$ cat src/rtl/nand2_bist_if.sv
// Pin bundle between the NAND2 self-test engine and the gate under test / controlling host.
// The slave side is the BIST engine; the master side is whoever starts runs and models the gate.
interface nand2_bist_if #(
    parameter int ERR_W = 8
);
    logic             start;
    logic             dut_a1;
    logic             dut_a2;
    logic             dut_zn;
    logic             busy;
    logic             done;
    logic             pass;
    logic [3:0]       fail_vec;
    logic [ERR_W-1:0] err_count;

    modport slave (
        input  start,
        input  dut_zn,
        output dut_a1,
        output dut_a2,
        output busy,
        output done,
        output pass,
        output fail_vec,
        output err_count
    );

    modport master (
        output start,
        output dut_zn,
        input  dut_a1,
        input  dut_a2,
        input  busy,
        input  done,
        input  pass,
        input  fail_vec,
        input  err_count
    );
endinterface

$ cat src/rtl/nand2_bist.sv
// Self-test driver/checker for a single NAND2: sweeps the truth table NUM_PASSES times,
// samples ZN after a settle window and accumulates sticky per-pattern and counted mismatches.
module nand2_bist #(
    parameter int SETTLE_CYCLES = 2,
    parameter int NUM_PASSES    = 4,
    parameter int ERR_W         = 8
) (
    input  logic         clk,
    input  logic         rst_n,
    nand2_bist_if.slave  bus
);
    localparam int SW = (SETTLE_CYCLES > 0) ? $clog2(SETTLE_CYCLES + 1) : 1;
    localparam int PW = (NUM_PASSES > 1) ? $clog2(NUM_PASSES) : 1;

    typedef enum logic [1:0] {IDLE, RUN, DONE} state_t;

    state_t           state_q, state_d;
    logic [1:0]       pat_q, pat_d;
    logic [SW-1:0]    settle_q, settle_d;
    logic [PW-1:0]    pcnt_q, pcnt_d;
    logic             busy_q, busy_d;
    logic             done_q, done_d;
    logic             pass_q, pass_d;
    logic [3:0]       fail_q, fail_d;
    logic [ERR_W-1:0] err_q, err_d;
    logic             expected;
    logic             mismatch;

    // Pattern index doubles as the pin drive, so the pins only move when the index does.
    assign bus.dut_a1    = pat_q[1];
    assign bus.dut_a2    = pat_q[0];
    assign bus.busy      = busy_q;
    assign bus.done      = done_q;
    assign bus.pass      = pass_q;
    assign bus.fail_vec  = fail_q;
    assign bus.err_count = err_q;

    // Case-equality makes an X/Z on ZN count as a mismatch.
    assign expected = ~(pat_q[1] & pat_q[0]);
    assign mismatch = (bus.dut_zn === expected) ? 1'b0 : 1'b1;

    always_ff @(posedge clk or negedge rst_n) begin
        if (!rst_n) begin
            state_q  <= IDLE;
            pat_q    <= 2'b00;
            settle_q <= '0;
            pcnt_q   <= '0;
            busy_q   <= 1'b0;
            done_q   <= 1'b0;
            pass_q   <= 1'b0;
            fail_q   <= 4'b0000;
            err_q    <= '0;
        end else begin
            state_q  <= state_d;
            pat_q    <= pat_d;
            settle_q <= settle_d;
            pcnt_q   <= pcnt_d;
            busy_q   <= busy_d;
            done_q   <= done_d;
            pass_q   <= pass_d;
            fail_q   <= fail_d;
            err_q    <= err_d;
        end
    end

    always_comb begin
        state_d  = state_q;
        pat_d    = pat_q;
        settle_d = settle_q;
        pcnt_d   = pcnt_q;
        busy_d   = busy_q;
        done_d   = done_q;
        pass_d   = pass_q;
        fail_d   = fail_q;
        err_d    = err_q;

        case (state_q)
            IDLE, DONE: begin
                if (bus.start) begin
                    state_d  = RUN;
                    pat_d    = 2'b00;
                    settle_d = '0;
                    pcnt_d   = '0;
                    busy_d   = 1'b1;
                    done_d   = 1'b0;
                    pass_d   = 1'b0;
                    fail_d   = 4'b0000;
                    err_d    = '0;
                end
            end
            RUN: begin
                if (settle_q == SW'(SETTLE_CYCLES)) begin
                    if (mismatch) begin
                        fail_d[pat_q] = 1'b1;
                        if (err_q != '1)
                            err_d = err_q + 1'b1;
                    end
                    settle_d = '0;
                    pat_d    = pat_q + 2'd1;
                    if (pat_q == 2'b11) begin
                        if (pcnt_q == PW'(NUM_PASSES - 1)) begin
                            // Verdict includes the mismatch from this final sample.
                            state_d = DONE;
                            busy_d  = 1'b0;
                            done_d  = 1'b1;
                            pass_d  = (err_d == '0);
                            pcnt_d  = '0;
                        end else begin
                            pcnt_d = pcnt_q + 1'b1;
                        end
                    end
                end else begin
                    settle_d = settle_q + 1'b1;
                end
            end
            default: state_d = IDLE;
        endcase
    end
endmodule

$ cat src/flat_wrapper.sv
// flat-port wrapper written by rule: the top's interface ports become plain ports
module nand2_bist_flat 
#(
    parameter int SETTLE_CYCLES = 2,
    parameter int NUM_PASSES    = 4,
    parameter int ERR_W         = 8
)
  (clk, rst_n, bus_start, bus_dut_zn, bus_dut_a1, bus_dut_a2, bus_busy, bus_done, bus_pass, bus_fail_vec, bus_err_count);
  nand2_bist_if #(.ERR_W(ERR_W)) bus_i ();
  input  logic clk;
  input  logic rst_n;
  input wire logic [$bits(bus_i.start)-1:0] bus_start;
  input wire logic [$bits(bus_i.dut_zn)-1:0] bus_dut_zn;
  output wire logic [$bits(bus_i.dut_a1)-1:0] bus_dut_a1;
  output wire logic [$bits(bus_i.dut_a2)-1:0] bus_dut_a2;
  output wire logic [$bits(bus_i.busy)-1:0] bus_busy;
  output wire logic [$bits(bus_i.done)-1:0] bus_done;
  output wire logic [$bits(bus_i.pass)-1:0] bus_pass;
  output wire logic [$bits(bus_i.fail_vec)-1:0] bus_fail_vec;
  output wire logic [$bits(bus_i.err_count)-1:0] bus_err_count;
  assign bus_i.start = bus_start;
  assign bus_i.dut_zn = bus_dut_zn;
  assign bus_dut_a1 = bus_i.dut_a1;
  assign bus_dut_a2 = bus_i.dut_a2;
  assign bus_busy = bus_i.busy;
  assign bus_done = bus_i.done;
  assign bus_pass = bus_i.pass;
  assign bus_fail_vec = bus_i.fail_vec;
  assign bus_err_count = bus_i.err_count;
  nand2_bist #(.SETTLE_CYCLES(SETTLE_CYCLES), .NUM_PASSES(NUM_PASSES), .ERR_W(ERR_W)) u_core (.clk(clk), .rst_n(rst_n), .bus(bus_i));
endmodule
$ cat config.mk
export PLATFORM = asap7
export DESIGN_NAME = nand2_bist_flat
export DESIGN_NICKNAME = d
export VERILOG_FILES = /design/src/rtl/nand2_bist_if.sv /design/src/rtl/nand2_bist.sv /design/src/flat_wrapper.sv
export SDC_FILE = /design/constraint.sdc
export NUM_CORES = 1
export LEC_CHECK = 0
export BUFFER_PORTS_ARGS = -buffer_cell BUFx2_ASAP7_75t_R
export CORE_ASPECT_RATIO = 1.4
export CORE_UTILIZATION = 45
export CORNER = TC
export CTS_BUF_LIST = BUFx2_ASAP7_75t_R BUFx4_ASAP7_75t_R BUFx8_ASAP7_75t_R
export DETAILED_ROUTE_END_ITERATION = 10
export GPL_ROUTABILITY_DRIVEN = 0
export PLACE_DENSITY = 0.7
export SLEW_MARGIN = 20
export SYNTH_ARGS = -nofsm -noshare
export SYNTH_HDL_FRONTEND = slang
export SYNTH_SLANG_ARGS = --single-unit
$ cat constraint.sdc
# times in ps, capacitances in fF
create_clock -name clk -period 490 [get_ports clk]
set_input_delay 73.5 -clock clk [delete_from_list [all_inputs] [get_ports clk]]
set_output_delay 73.5 -clock clk [all_outputs]
set_load 10 [all_outputs]
# After elaboration in Yosys (flattened, before gate mapping)

Index checks and enable logic that the tools add are counted.

Flip-flop bits (word level): 23
Bits of input ports: 4
Output and inout bits: 17

Reduce and logical (&&, ||, !) cells: 11
Add/sub/neg operators: 4
Muxes and demuxes: 41
Eq/ne operators: 12
Magnitude comparators: 2
Bitwise gates (word level): 3

Operators by type and width:

| cell                                                                   | number |
|---|---|
| 8-bit two-way mux                                                      | 6 |
| 2-bit two-way mux                                                      | 10 |
| 2-bit case mux with 2 select lines                                     | 4 |
| 8-bit case mux with 2 select lines                                     | 1 |
| 1-bit two-way mux                                                      | 12 |
| 4-bit two-way mux                                                      | 3 |
| 4-bit AND reduction                                                    | 3 |
| 8-bit by 1-bit adder with 8-bit output (second input constant)         | 1 |
| 2-bit equality test (second input constant)                            | 4 |
| 8-bit zero test                                                        | 1 |
| 8-bit != test (second input constant)                                  | 1 |
| 4-bit case mux with 2 select lines                                     | 1 |
| 2-bit by 1-bit adder with 2-bit output (second input constant)         | 3 |
| 2-bit by 1-bit != test with 1-bit output (second input constant)       | 3 |
| 1-bit case mux with 2 select lines                                     | 3 |
| 5-bit AND reduction                                                    | 1 |
| 2-bit != test (second input constant)                                  | 2 |
| 4-bit bitwise OR                                                       | 1 |
| 2-bit by 3-bit < comparator with 1-bit output (second input constant)  | 1 |
| 3-bit AND reduction                                                    | 1 |
| 1-bit demux with 2-bit select                                          | 1 |
| 2-bit by 1-bit equality test with 1-bit output (second input constant) | 1 |
| 2-bit by 1-bit >= comparator with 1-bit output (second input constant) | 1 |
| 2-bit zero test                                                        | 1 |
| other kinds (7)                                                        | 7 |

# Longest topological paths before layout

Gate-level depths: netlist (run 1).

Depth in word-level cells: 11
Mapped depth: 7

# Worst setup path before layout (run 1)

No wires, ideal clock.

Kind: register to register
Start point: register u_core.err_q[2], in the netlist u_core.bus.err_count[2]
End point: register u_core.pass_q, in the netlist u_core.bus.pass
Clock period less this slack: 275.7 ps
Data required time: 471.0 ps
Data arrival time: 256.7 ps
Stages on the path, launching flop included: 6
Setup slack: 214.3 ps
Cell sequence: DFFASRHQNx1 -> INVx1 -> OA21x2 -> AO21x1 -> AND5x1 -> AO31x2

Cells in the longest elaborated chain, start to end: 10
Elaborated cells on any way between the ends: 11

Ends and longest elaborated chain:

| element                                                                        | RTL line                           | RTL |
|---|---|---|
| start: declaration                                                             | nand2_bist.sv:25                   | `logic [ERR_W-1:0] err_q, err_d;` |
| start signal: assignment                                                       | nand2_bist.sv:62                   | `err_q <= err_d;` |
| 8-bit by 1-bit adder with 8-bit output / 8-bit != test (equally long branches) | nand2_bist.sv:96, nand2_bist.sv:95 |  |
| 8-bit two-way mux                                                              | nand2_bist.sv:95                   | `if (err_q != '1)` |
| 8-bit two-way mux *                                                            | nand2_bist.sv:93                   | `if (mismatch) begin` |
| 8-bit two-way mux *                                                            | nand2_bist.sv:92                   | `if (settle_q == SW'(SETTLE_CYCLES)) begin` |
| 8-bit two-way mux *                                                            | nand2_bist.sv:77                   | `case (state_q)` |
| 8-bit zero test *                                                              | nand2_bist.sv:106                  | `pass_d = (err_d == '0);` |
| 1-bit two-way mux *                                                            | nand2_bist.sv:101                  | `if (pcnt_q == PW'(NUM_PASSES - 1)) begin` |
| 1-bit two-way mux *                                                            | nand2_bist.sv:100                  | `if (pat_q == 2'b11) begin` |
| 1-bit two-way mux *                                                            | nand2_bist.sv:92                   |  |
| 1-bit case mux with 2 select lines *                                           | nand2_bist.sv:77                   |  |
| end signal: assignment                                                         | nand2_bist.sv:60                   | `pass_q <= pass_d;` |
| end: declaration                                                               | nand2_bist.sv:23                   | `logic pass_q, pass_d;` |

Mark *: on every way between the ends. The rest lies on a longest branch, timed or not. The select of a mux whose other input is x is not followed.
A chain may end at the register's enable or synchronous reset.

# Worst setup path in the final report (run 1)

Start point: register u_core.state_q[1]
End point: register u_core.pass_q, in the netlist u_core.bus.pass

Cells in the longest elaborated chain, start to end: 4
Elaborated cells on any way between the ends: 11

Ends and longest elaborated chain:

| element                                                                     | RTL line         | RTL |
|---|---|---|
| start: declaration                                                          | nand2_bist.sv:17 | `state_t state_q, state_d;` |
| start signal: assignment                                                    | nand2_bist.sv:54 | `state_q <= state_d;` |
| 2-bit equality test / 2-bit zero test (equally long branches)               | nand2_bist.sv:77 |  |
| 2-bit OR reduction                                                          | nand2_bist.sv:77 |  |
| 2-bit != test (no source line) / 2-bit nonzero test (equally long branches) | n/a              |  |
| 5-bit AND reduction (no source line)                                        | n/a              |  |

Several ways; a longest one is shown, not always the timed one.

==> qor.csv, run 1 <==
metric,value,unit
Rel. slew slack,62.29,%
M4 GRT Util,1.311,%
initial core utilization,46.06,%
crit start category,flop,
final setup margin,173.5,ps
Syn Area/Cell,0.1406,um^2
HPWL after DPL,301.9,um
die width,7.669,um
Sw Share,52.54,%
Die H,9.937,um
top-count cell post-synth,DFFASRHQNx1,
Internal Power,0.0001269,W
DRT iter0 DRCs,1,
Synth top area share,43.05,%
net switching power,0.0001406,W
vias,1497,
Commonest cells post-synth,"DFFASRHQNx1 (23), INVx1 (21), OR3x1 (16)",
share of layout cells above drive strength 1,26.09,%
DR WL/cell,1.607,um
synthesized area,20.25,um^2
Worst setup EP type,flop,
Hold Buf Count CTS,0,
Setup Buffers After CTS,0,
RSZ-0062 raised after global routing,no,
Lkg Pwr,16.04,nW
f_max,3.160,GHz
Post-Route WL,389,um
clock-pin slew on the worst setup and hold paths,40,ps
multi-input logic area,9.914,um^2
TritonCTS clock tree,built,
pin count of the biggest net entering global routing,24,
DP Worst Slack,175.5,ps
total negative slack,0,ps
Cells after Synth,144,
global route hottest layer,M3,
Vias/cell,6.186,
latest clock arrival within the worst-skew pair,49,ps
Max IR drop VDD,0.004572,V
synthesized flop and latch total,23,
"Distinct cells, synth",26,
Final ANT Viol Nets,0,
final setup fails,0,
Synth area leaders,"DFFASRHQNx1 (43%), OR3x1 (6.9%), AO21x1 (5.6%)",
vias in the first global route,1386,
global route overflow,0,
YS warnings,1,
Max Fanout on Critical Path,14,
Ports,21,
min cycle time layout,316.5,ps
CP required,523,ps
H-tree levels,1,
"Hold Vio Cnt, Final",0,
sequential share of the synthesized area,43.05,%
post-synth top area cell,DFFASRHQNx1,
first-pass GRT wire length,650,um
GRT Overall Usage,6.600,%
Sequential Power Share,35.6,%
P&R area growth vs syn,18.43,%
worst path arrival time,350,ps
status,"complete, no violations",
Pwr per Cell Area,11150,nW/um^2
worst-margin pin slew,120.7,ps
Logic pwr share,55.5,%
Layout Nets,189,
clk sinks,23,
Synth Flop Type,DFFASRHQNx1,
Max Slew Vio Count,0,
DR pass1 iterations,2,
fill count,248,
Core Area,43.97,um^2
Clock Tree Buf Depth,2,
Die Footprint,76.21,um^2
power share of the clock group,8.8,%
maxcap violations,0,
CTS resizes,0,
Reg area,8.719,um^2
Hold WC Path Type,input port to asynchronous set/reset pin,
M2 Resource Use GR,13.85,%
kind of critical path,flop to flop,
FP Rows,29,
# port buffers,20,
setup clock skew after layout,4.894,ps
drt drc,0,
CTS root buffer,BUFx2,
share of synthesized flip-flops with an asynchronous set or reset,100.0,%
# diodes,0,
CTS Buf Count,3,
period utilization,64.59,%
GR M3 Demand/Resource,14.29,%
worst paths after layout:
check                                        from                       to  slack (ps)  depth (start not counted)
max                             u_core.state_q[1]          u_core.bus.pass         173                          5
min reg2reg                u_core.bus.fail_vec[1]   u_core.bus.fail_vec[1]          56                          1
min                                         rst_n  u_core.bus.err_count[3]          30                          1
max reg2reg                     u_core.state_q[1]          u_core.bus.pass         173                          5
min in group clk                        bus_start        u_core.state_q[1]          54                          3
max in group asynchronous                   rst_n   u_core.bus.fail_vec[0]         430                          1
registers in the layout (all words and copies together) (netlist names):
| register | count |
|---|---|
| u_core.settle_q | 2 |
| u_core.bus.busy | 1 |
| u_core.pat_q | 2 |
| u_core.bus.pass | 1 |
| u_core.bus.err_count | 8 |
| u_core.state_q | 2 |
| u_core.bus.done | 1 |
| u_core.pcnt_q | 2 |
| u_core.bus.fail_vec | 4 |
critical path, stage by stage, from the launching register on:
cell and delay, ps:
DFFASRHQNx1 76, INVx1 26, OR4x1 86, NOR2x1 39, AND5x1 49, AO31x2 22
stage by stage:
stage | hold WS, ps | power [W] | util [%] | cell area [um^2] | std cells
2_1_floorplan | 52.34 | 0.0002256 | - | 21.21 | 166
3_3_place_gp | 58.19 | 0.0002436 | 53.91 | 23.71 | 238
3_5_place_dp | 58.68 | 0.0002458 | 53.91 | 23.71 | 238
4_1_cts | 32.42 | 0.0002684 | 54.54 | 23.98 | 242
5_1_grt | 29.76 | 0.0002771 | 54.54 | 23.98 | 242
6_report | 29.88 | 0.0002675 | 54.54 | 23.98 | 242
routing by layer:
layer  routed length (um)  part of all wire (%)
M7                      0                     0
M4                     25                   6.4
M2                    133                    34
M5                     15                   3.9
M3                    214                    55
M6                      0                     0
layout by cell type, fill, tap and decap left out:
master	Yosys	final
AND2x2	6	6
AND3x1	3	3
AND4x1	2	2
AND5x1	2	2
AO21x1	13	13
AO31x2	1	1
AO32x1	3	3
AOI211x1	1	1
AOI21x1	7	7
BUFx2	3	23
DFFASRHQNx1	23	23
INVx1	21	21
INVx2	0	1
NAND2x1	3	3
NOR2x1	2	2
NOR3x1	4	4
OA211x2	2	2
OA21x2	9	9
OA31x2	2	2
OAI21x1	5	5
OAI22x1	2	2
OR2x2	4	4
OR3x1	16	16
OR4x1	5	5
TIEHIx1	1	23
XNOR2x1	1	1
power by group through the flow:
stage / Clock (W) / Sequential, W / Combinational, W
after floorplan: 0 / 0.0000897 / 0.000136
after global placement: 0 / 0.0000966 / 0.000147
after detailed placement: 0 / 0.0000972 / 0.000149
after CTS: 0.0000241 / 0.0000953 / 0.000149
after global routing: 0.0000258 / 0.0000970 / 0.000154
final: 0.0000236 / 0.0000953 / 0.000149
logic make-up after synthesis:
group / count (synthesis) / share of synthesized area [%]
compound gates: 45 / 25.56
xor+xnor: 1 / 0.8639
buf+inv: 27 / 7.775
flops: 23 / 43.05
other cells: 1 / 0.2160
simple gates: 47 / 22.53
layout make-up:
type                       count  share of cell area [%]
inverter                      21                   3.830
sequential                    23                   36.35
tie                           23                   4.195
clock inverter                 1                  0.2432
clock buffer                   3                  0.9119
timing repair buffer          20                   6.079
multi-input combinational     93                   41.34
tap                           58                   7.052
No activity file was read; power rests on OpenSTA's default activity.
==> inputs of run 2 (changes only) <==
--- a/config.mk
+++ b/config.mk
@@ -5,6 +5,7 @@
 export SDC_FILE = /design/constraint.sdc
 export NUM_CORES = 1
 export LEC_CHECK = 0
+export ABC_AREA = 1
 export BUFFER_PORTS_ARGS = -buffer_cell BUFx2_ASAP7_75t_R
 export CORE_ASPECT_RATIO = 1.4
 export CORE_UTILIZATION = 45
@@ -12,7 +13,7 @@
 export CTS_BUF_LIST = BUFx2_ASAP7_75t_R BUFx4_ASAP7_75t_R BUFx8_ASAP7_75t_R
 export DETAILED_ROUTE_END_ITERATION = 10
 export GPL_ROUTABILITY_DRIVEN = 0
-export PLACE_DENSITY = 0.7
+export PLACE_DENSITY = 0.73
 export SLEW_MARGIN = 20
 export SYNTH_ARGS = -nofsm -noshare
 export SYNTH_HDL_FRONTEND = slang
==> constraint.sdc (replaced) <==
# times in ps, capacitances in fF
create_clock -name clk -period 279 [get_ports clk]
set_input_delay 41.85 -clock clk [delete_from_list [all_inputs] [get_ports clk]]
set_output_delay 41.85 -clock clk [all_outputs]
set_load 10 [all_outputs]
==> run 2 against run 1 <==
Against the previous run:
- the run now ends with negative hold slack unresolved
- power increased by 92%
- die area grew 3.7%
- synthesized cell count up 9.7%
- worst hold slack got worse by 31 ps
- clock skew down 0.15 ps
- design area is 9.6% higher
- combinational power grew 120%
- cell count is 12% higher
- routed wire length decreased by 5.4%
- sequential cell count is the same
- critical path type unchanged
- largest cell class unchanged
- highest routed layer unchanged
==> qor.csv, run 2 <==
metric,value,unit,change
Internal Power,0.0002454,W,was 0.0001269 W
Compound-Gate Fraction of Synth Area,21.43,%,was 25.56%
CTS root buffer,BUFx2,,unchanged
Sequential Power Share,28.7,%,was 35.6%
worst-margin pin slew,102.4,ps,was 120.7 ps
"Hold Vio Cnt, Final",6,,was 0
post-synth top area cell,DFFASRHQNx1,,unchanged
power share of the clock group,8.3,%,was 8.8%
total negative slack,0,ps,unchanged
TritonCTS clock tree,built,,unchanged
DR WL/cell,1.363,um,was 1.607 um
Pwr per Cell Area,19490,nW/um^2,was 11150 nW/um^2
"commonest non-fill, non-tap cell in the layout",INVx1,,
first-pass GRT wire length,637,um,was 650 um
CTS Buf Count,3,,unchanged
# diodes,0,,unchanged
Largest register FFs,8,,unchanged
Hold WC Path Type,input port to asynchronous set/reset pin,,unchanged
multi-input logic area,10.72,um^2,was 9.914 um^2
final setup margin,9.250,ps,was 173.5 ps
flop-to-flop setup slack,9,ps,was 173 ps
Ports,21,,unchanged
Placement Cell Area,25.92,um^2,was 23.71 um^2
GRT Overall Usage,6.288,%,was 6.600%
Worst setup EP type,flop,,unchanged
crit start category,flop,,unchanged
DRT iter0 DRCs,21,,was 1
Synth top area share,41.07,%,was 43.05%
Layout Nets,217,,was 189
# port buffers,20,,unchanged
Die H,10.13,um,was 9.937 um
clk sinks,23,,unchanged
period utilization,96.68,%,was 64.59%
min cycle time layout,269.8,ps,was 316.5 ps
synthesized flop and latch total,23,,unchanged
latest clock arrival within the worst-skew pair,49,ps,about the same
Die Footprint,79.02,um^2,was 76.21 um^2
P&R area growth vs syn,23.84,%,was 18.43%
synthesized area,21.23,um^2,was 20.25 um^2
Max Slew Vio Count,0,,unchanged
kind of critical path,flop to flop,,unchanged
Clock Tree Buf Depth,2,,unchanged
top-count cell post-synth,INVx1,,was DFFASRHQNx1
Rel. slew slack,68.01,%,was 62.29%
vias in the first global route,1487,,was 1386
hold_ws,-1.370,ps,was 29.88 ps
"Distinct cells, synth",26,,unchanged
f_max,3.707,GHz,was 3.160 GHz
vias,1459,,was 1497
Simple-Gate Fraction of Synth Area,27.54,%,was 22.53%
final non-filler cell area,26.29,um^2,was 23.98 um^2
CP required,318,ps,was 523 ps
final setup fails,0,,unchanged
Core Area,45.24,um^2,was 43.97 um^2
drt drc,0,,unchanged
Sw Share,52.10,%,was 52.54%
global route overflow,0,,unchanged
fraction of the mapped netlist area in adder cells,0,%,unchanged
clock-pin slew on the worst setup and hold paths,41,ps,was 40 ps
Logic pwr share,62.9,%,was 55.5%
share of layout cells above drive strength 1,26.89,%,was 26.09%
die width,7.804,um,was 7.669 um
pin count of the biggest net entering global routing,24,,unchanged
maxcap violations,0,,unchanged
DR pass1 iterations,2,,unchanged
HPWL after DPL,300.3,um,was 301.9 um
YS warnings,1,,unchanged
FP Rows,29,,unchanged
Syn Area/Cell,0.1344,um^2,was 0.1406 um^2
Lkg Pwr,17.82,nW,was 16.04 nW
Commonest cells post-synth,"INVx1 (28), DFFASRHQNx1 (23), NOR2x1 (23)",,"was DFFASRHQNx1 (23), INVx1 (21), OR3x1 (16)"
Synth area leaders,"DFFASRHQNx1 (41%), NOR2x1 (9.5%), AOI21x1 (6.0%)",,"was DFFASRHQNx1 (43%), OR3x1 (6.9%), AO21x1 (5.6%)"
Post-Route WL,368,um,was 389 um
fill count,285,,was 248
setup clock skew after layout,4.743,ps,was 4.894 ps
status,finished with violations,,"was complete, no violations"
DP Worst Slack,14.53,ps,was 175.5 ps
RSZ-0062 raised after global routing,no,,unchanged
Reg area,8.719,um^2,unchanged
initial core utilization,46.92,%,was 46.06%
Synth Flop Type,DFFASRHQNx1,,unchanged
net switching power,0.0002670,W,was 0.0001406 W
H-tree levels,1,,unchanged
most frequent cells in the layout,"INVx1 (28), NOR2x1 (23), BUFx2 (23), DFFASRHQNx1 (23), TIEHIx1 (23)",,"was BUFx2 (23), DFFASRHQNx1 (23), TIEHIx1 (23), INVx1 (21), OR3x1 (16)"
Cells after Synth,158,,was 144
sequential share of the synthesized area,41.07,%,was 43.05%
share of synthesized flip-flops with an asynchronous set or reset,100.0,%,unchanged
worst path arrival time,309,ps,was 350 ps
main combinational cell family by area after synthesis,simple AND/OR/NAND/NOR gates,,was compound AO/OA/AOI/OAI gates
xor and xnor fraction of the mapped netlist area,1.511,%,was 0.8639%
Vias/cell,5.404,,was 6.186
failing checks,negative hold slack,,
Max IR drop VDD,0.005940,V,was 0.004572 V
Final ANT Viol Nets,0,,unchanged
Max Fanout on Critical Path,10,,was 14
[run 2: metrics by stage]
| stage | power (W) | instances | util [%] | hold WS (ps) |
|---|---|---|---|---|
| floorplan | 0.0004172 | 180 | - | 20.69 |
| global placement | 0.0004692 | 265 | 57.30 | 56.14 |
| detailed placement | 0.0004710 | 265 | 57.30 | 56.61 |
| CTS | 0.0005122 | 269 | 57.91 | 0.6381 |
| global route | 0.0005316 | 270 | 58.11 | 1.304 |
| finish | 0.0005124 | 270 | 58.11 | -1.370 |
[run 2: cells by family after synthesis]
kind of cell              after synthesis
and+or+nand+nor                        58
AOI/OAI and AO/OA                      39
buffers and inverters                  35
DFF                                    23
xor gates and xnor gates                2
other                                   1
[run 2: per-layer routing]
metal / wire, um / GRT usage, % / up-vias
M4: 24 / 1.296 / 20
M7: 0 / 0 / -
M2: 128 / 12.72 / 789
M6: 0 / 0 / 0
M3: 200 / 13.99 / 69
M5: 14 / 2.381 / 0
M1: - / - / 581
[run 2: layout make-up]
cell class,count,area share (%)
Tap cell,58,6.434
Inverter,33,5.879
Tie cell,23,3.827
Clock inverter,1,0.2219
Timing Repair Buffer,30,8.874
Multi-Input combinational cell,99,40.77
Clock buffer,3,0.8319
Sequential cell,23,33.17
[run 2: timing repair]
item	4_1_cts	5_1_grt
endpoints found under the setup margin	0	2
hold buffers	0	0
gates resized for setup	0	0
setup buffers	0	1
[run 2: path summary, 6_finish.rpt]
path,cells after the start,startpoint,to
max,8,u_core.settle_q[0],u_core.bus.fail_vec[1]
min,1,rst_n,u_core.bus.err_count[6]
max reg2reg,8,u_core.settle_q[0],u_core.bus.fail_vec[1]
min reg2reg,1,u_core.settle_q[0],u_core.settle_q[0]
max in group asynchronous,1,rst_n,u_core.pat_q[1]
min in group clk,4,bus_start,u_core.state_q[1]
[run 2: power groups by stage]
stage | Clock, W | Combinational [W] | Sequential, W
after floorplan | 0 | 0.000272 | 0.000145
after global placement | 0 | 0.000319 | 0.000150
after detailed placement | 0 | 0.000320 | 0.000151
after CTS | 0.0000433 | 0.000321 | 0.000148
after global routing | 0.0000458 | 0.000337 | 0.000149
final | 0.0000426 | 0.000323 | 0.000147
[run 2: worst max-delay path, stage by stage (launching register included)]
cell and delay [ps]:
DFFASRHQNx1 70, INVx1 21, NOR2x1 23, AND2x4 29
NOR2x2 24, INVx3 18, OA21x2 30, AO21x1 20
AND2x2 20
==> inputs of run 3 (changes only) <==
--- a/config.mk
+++ b/config.mk
@@ -13,6 +13,7 @@
 export CTS_BUF_LIST = BUFx2_ASAP7_75t_R BUFx4_ASAP7_75t_R BUFx8_ASAP7_75t_R
 export DETAILED_ROUTE_END_ITERATION = 10
 export GPL_ROUTABILITY_DRIVEN = 0
+export MAX_ROUTING_LAYER = M5
 export PLACE_DENSITY = 0.73
 export SLEW_MARGIN = 20
 export SYNTH_ARGS = -nofsm -noshare
==> constraint.sdc (replaced) <==
# times in ps, capacitances in fF
create_clock -name clk -period 279 [get_ports clk]
set_input_delay 41.85 -clock clk [delete_from_list [all_inputs] [get_ports clk]]
set_output_delay 41.85 -clock clk [all_outputs]
set_load 5 [all_outputs]
==> run 3 against run 2 <==
Against the previous run:
- global-route usage up 1.9 points
- routed wire length fell by 0.82%
- cell count fell by 0.37%
- the run still ends with negative hold slack unresolved
- largest power group unchanged
- core utilization fell by 0.16 points
- fmax grew 0.37%
- register-to-register slack about the same
- worst setup slack improved by 1.0 ps
- worst hold slack got worse by 0.29 ps
- sequential cell count did not move
- critical path type unchanged
- clock-buffer cell count rose by 1
- highest routed layer unchanged
==> qor.csv, run 3 (same netlist as run 2, synthesis figures left out) <==
metric,value,unit,change
status,finished with violations,,unchanged
failing checks,negative hold slack,,unchanged
final non-filler cell area,26.21,um^2,was 26.29 um^2
f_max,3.721,GHz,was 3.707 GHz
# diodes,0,,unchanged
CP required,316,ps,was 318 ps
Max Fanout on Critical Path,10,,unchanged
"commonest non-fill, non-tap cell in the layout",INVx1,,unchanged
GRT Overall Usage,8.141,%,was 6.288%
final setup margin,10.25,ps,was 9.250 ps
most frequent cells in the layout,"INVx1 (28), BUFx2 (24), NOR2x1 (23), DFFASRHQNx1 (23), TIEHIx1 (23)",,"was INVx1 (28), NOR2x1 (23), BUFx2 (23), DFFASRHQNx1 (23), TIEHIx1 (23)"
largest stage delay on the critical path,69,ps,was 70 ps
CTS Buf Count,3,,unchanged
global route hottest layer,M3,,unchanged
"Cell Chain, Critical Path",INVx1 > NOR2x1 > AND2x4 > NOR2x2 > INVx3 > OA21x2 > AO21x1 > AND2x2,,unchanged
worst reg-to-reg path cell count,8,,unchanged
TritonCTS clock tree,built,,unchanged
min cycle time layout,268.7,ps,was 269.8 ps
initial core utilization,46.92,%,unchanged
worst-margin pin slew,109.0,ps,was 102.4 ps
Core Area,45.24,um^2,unchanged
Max Slew Vio Count,0,,unchanged
final setup fails,0,,unchanged
die width,7.804,um,unchanged
hold_ws,-1.663,ps,was -1.370 ps
Rel. slew slack,65.95,%,was 68.01%
worst path arrival time,306,ps,was 309 ps
# port buffers,20,,unchanged
Max IR drop VDD,0.006439,V,was 0.005940 V
H-tree levels,1,,unchanged
FP Rows,29,,unchanged
Lkg Pwr,17.72,nW,was 17.82 nW
global route overflow,0,,unchanged
period utilization,96.33,%,was 96.68%
M2 Resource Use GR,12.20,%,was 12.72%
M4 GRT Util,1.350,%,was 1.296%
Die H,10.13,um,unchanged
vias,1437,,was 1459
drt drc,0,,unchanged
Vias/cell,5.342,,was 5.404
P&R area growth vs syn,23.49,%,was 23.84%
maxcap violations,0,,unchanged
RR Startpoint,u_core.settle_q[0],,unchanged
Layout Nets,216,,was 217
GR M3 Demand/Resource,14.31,%,was 13.99%
HPWL after DPL,302.4,um,was 300.3 um
Placement Cell Area,25.92,um^2,unchanged
share of layout cells above drive strength 1,26.54,%,was 26.89%
DR pass1 iterations,2,,unchanged
Critical Path Source,u_core.settle_q[0],,unchanged
CTS root buffer,BUFx2,,unchanged
Worst path slowest cell,DFFASRHQNx1,,unchanged
RSZ-0062 raised after global routing,yes,,was no
kind of critical path,flop to flop,,unchanged
Post-Route WL,365,um,was 368 um
crit start category,flop,,unchanged
DRT iter0 DRCs,12,,was 21
latest clock arrival within the worst-skew pair,48,ps,was 49 ps
Ports,21,,unchanged
DR WL/cell,1.357,um,was 1.363 um
clock-pin slew on the worst setup and hold paths,38,ps,was 41 ps
DP Worst Slack,15.31,ps,was 14.53 ps
Tot Pwr,0.0004752,W,was 0.0005124 W
"Hold Vio Cnt, Final",2,,was 6
vias in the first global route,1479,,was 1487
Pwr per Cell Area,18130,nW/um^2,was 19490 nW/um^2
first-pass GRT wire length,626,um,was 637 um
Hold Buf Count CTS,0,,unchanged
Clock Tree Buf Depth,2,,unchanged
Die Footprint,79.02,um^2,unchanged
Worst setup EP type,flop,,unchanged
Largest register FFs,8,,unchanged
Final ANT Viol Nets,0,,unchanged
setup clock skew after layout,4.296,ps,was 4.743 ps
clk sinks,23,,unchanged
Hold WC Path Type,input port to asynchronous set/reset pin,,unchanged
pin count of the biggest net entering global routing,24,,unchanged
"Core Util, Final",57.94,%,was 58.11%
[run 3: changes by cell type in the layout (fill, tap and decap cells not counted), sizes merged]
cell,before,now
INV,34,33
[run 3: where the power goes]
group	switching, W	internal, W
clock network	0.0000288	0.0000147
registers	0.0000242	0.000123
logic	0.000177	0.000108
total	0.000230	0.000246
[run 3: final timing paths]
| check | slack [ps] | to |
|---|---|---|
| worst max-delay path | 10 | u_core.bus.fail_vec[3] |
| worst min-delay path | -2 | u_core.bus.err_count[5] |
| worst max register to register | 10 | u_core.bus.fail_vec[3] |
| worst min register to register | 54 | u_core.settle_q[0] |
| max in group asynchronous | 248 | u_core.bus.err_count[1] |
| min in group clk | 24 | u_core.state_q[1] |
[run 3: cell type report]
class                           count  area (um^2)
Timing Repair Buffer               29        2.245
Sequential cell                    23        8.719
Clock buffer                        4       0.2916
Multi-Input combinational cell     99        10.72
Tap cell                           58        1.691
Fill cell                         266        19.03
Tie cell                           23        1.006
Inverter                           33        1.545
[run 3: through the flow]
stage               setup TNS [ps]  std cells
floorplan                        0        180
global placement                 0        265
detailed placement               0        265
CTS                              0        269
global route                -1.059        269
finish                           0        269
[run 3: repair_timing]
action / 4_1_cts / 5_1_grt
setup buffers: 0 / 0
endpoints found under the setup margin: 0 / 1
resized for setup: 0 / 0
[run 3: metal layers]
layer / vias to the layer above / wire, um
M1: 579 / -
M2: 795 / 131
M3: 46 / 203
M4: 17 / 17
M5: 0 / 13
M6: 0 / 0
M7: - / 0
[run 3: worst max-delay path, delay by kind of cell (launching register included)]
kind	cells	cell delay, ps
flops	1	69
buf+inv	2	39
simple gates	4	97
compound gates	2	49
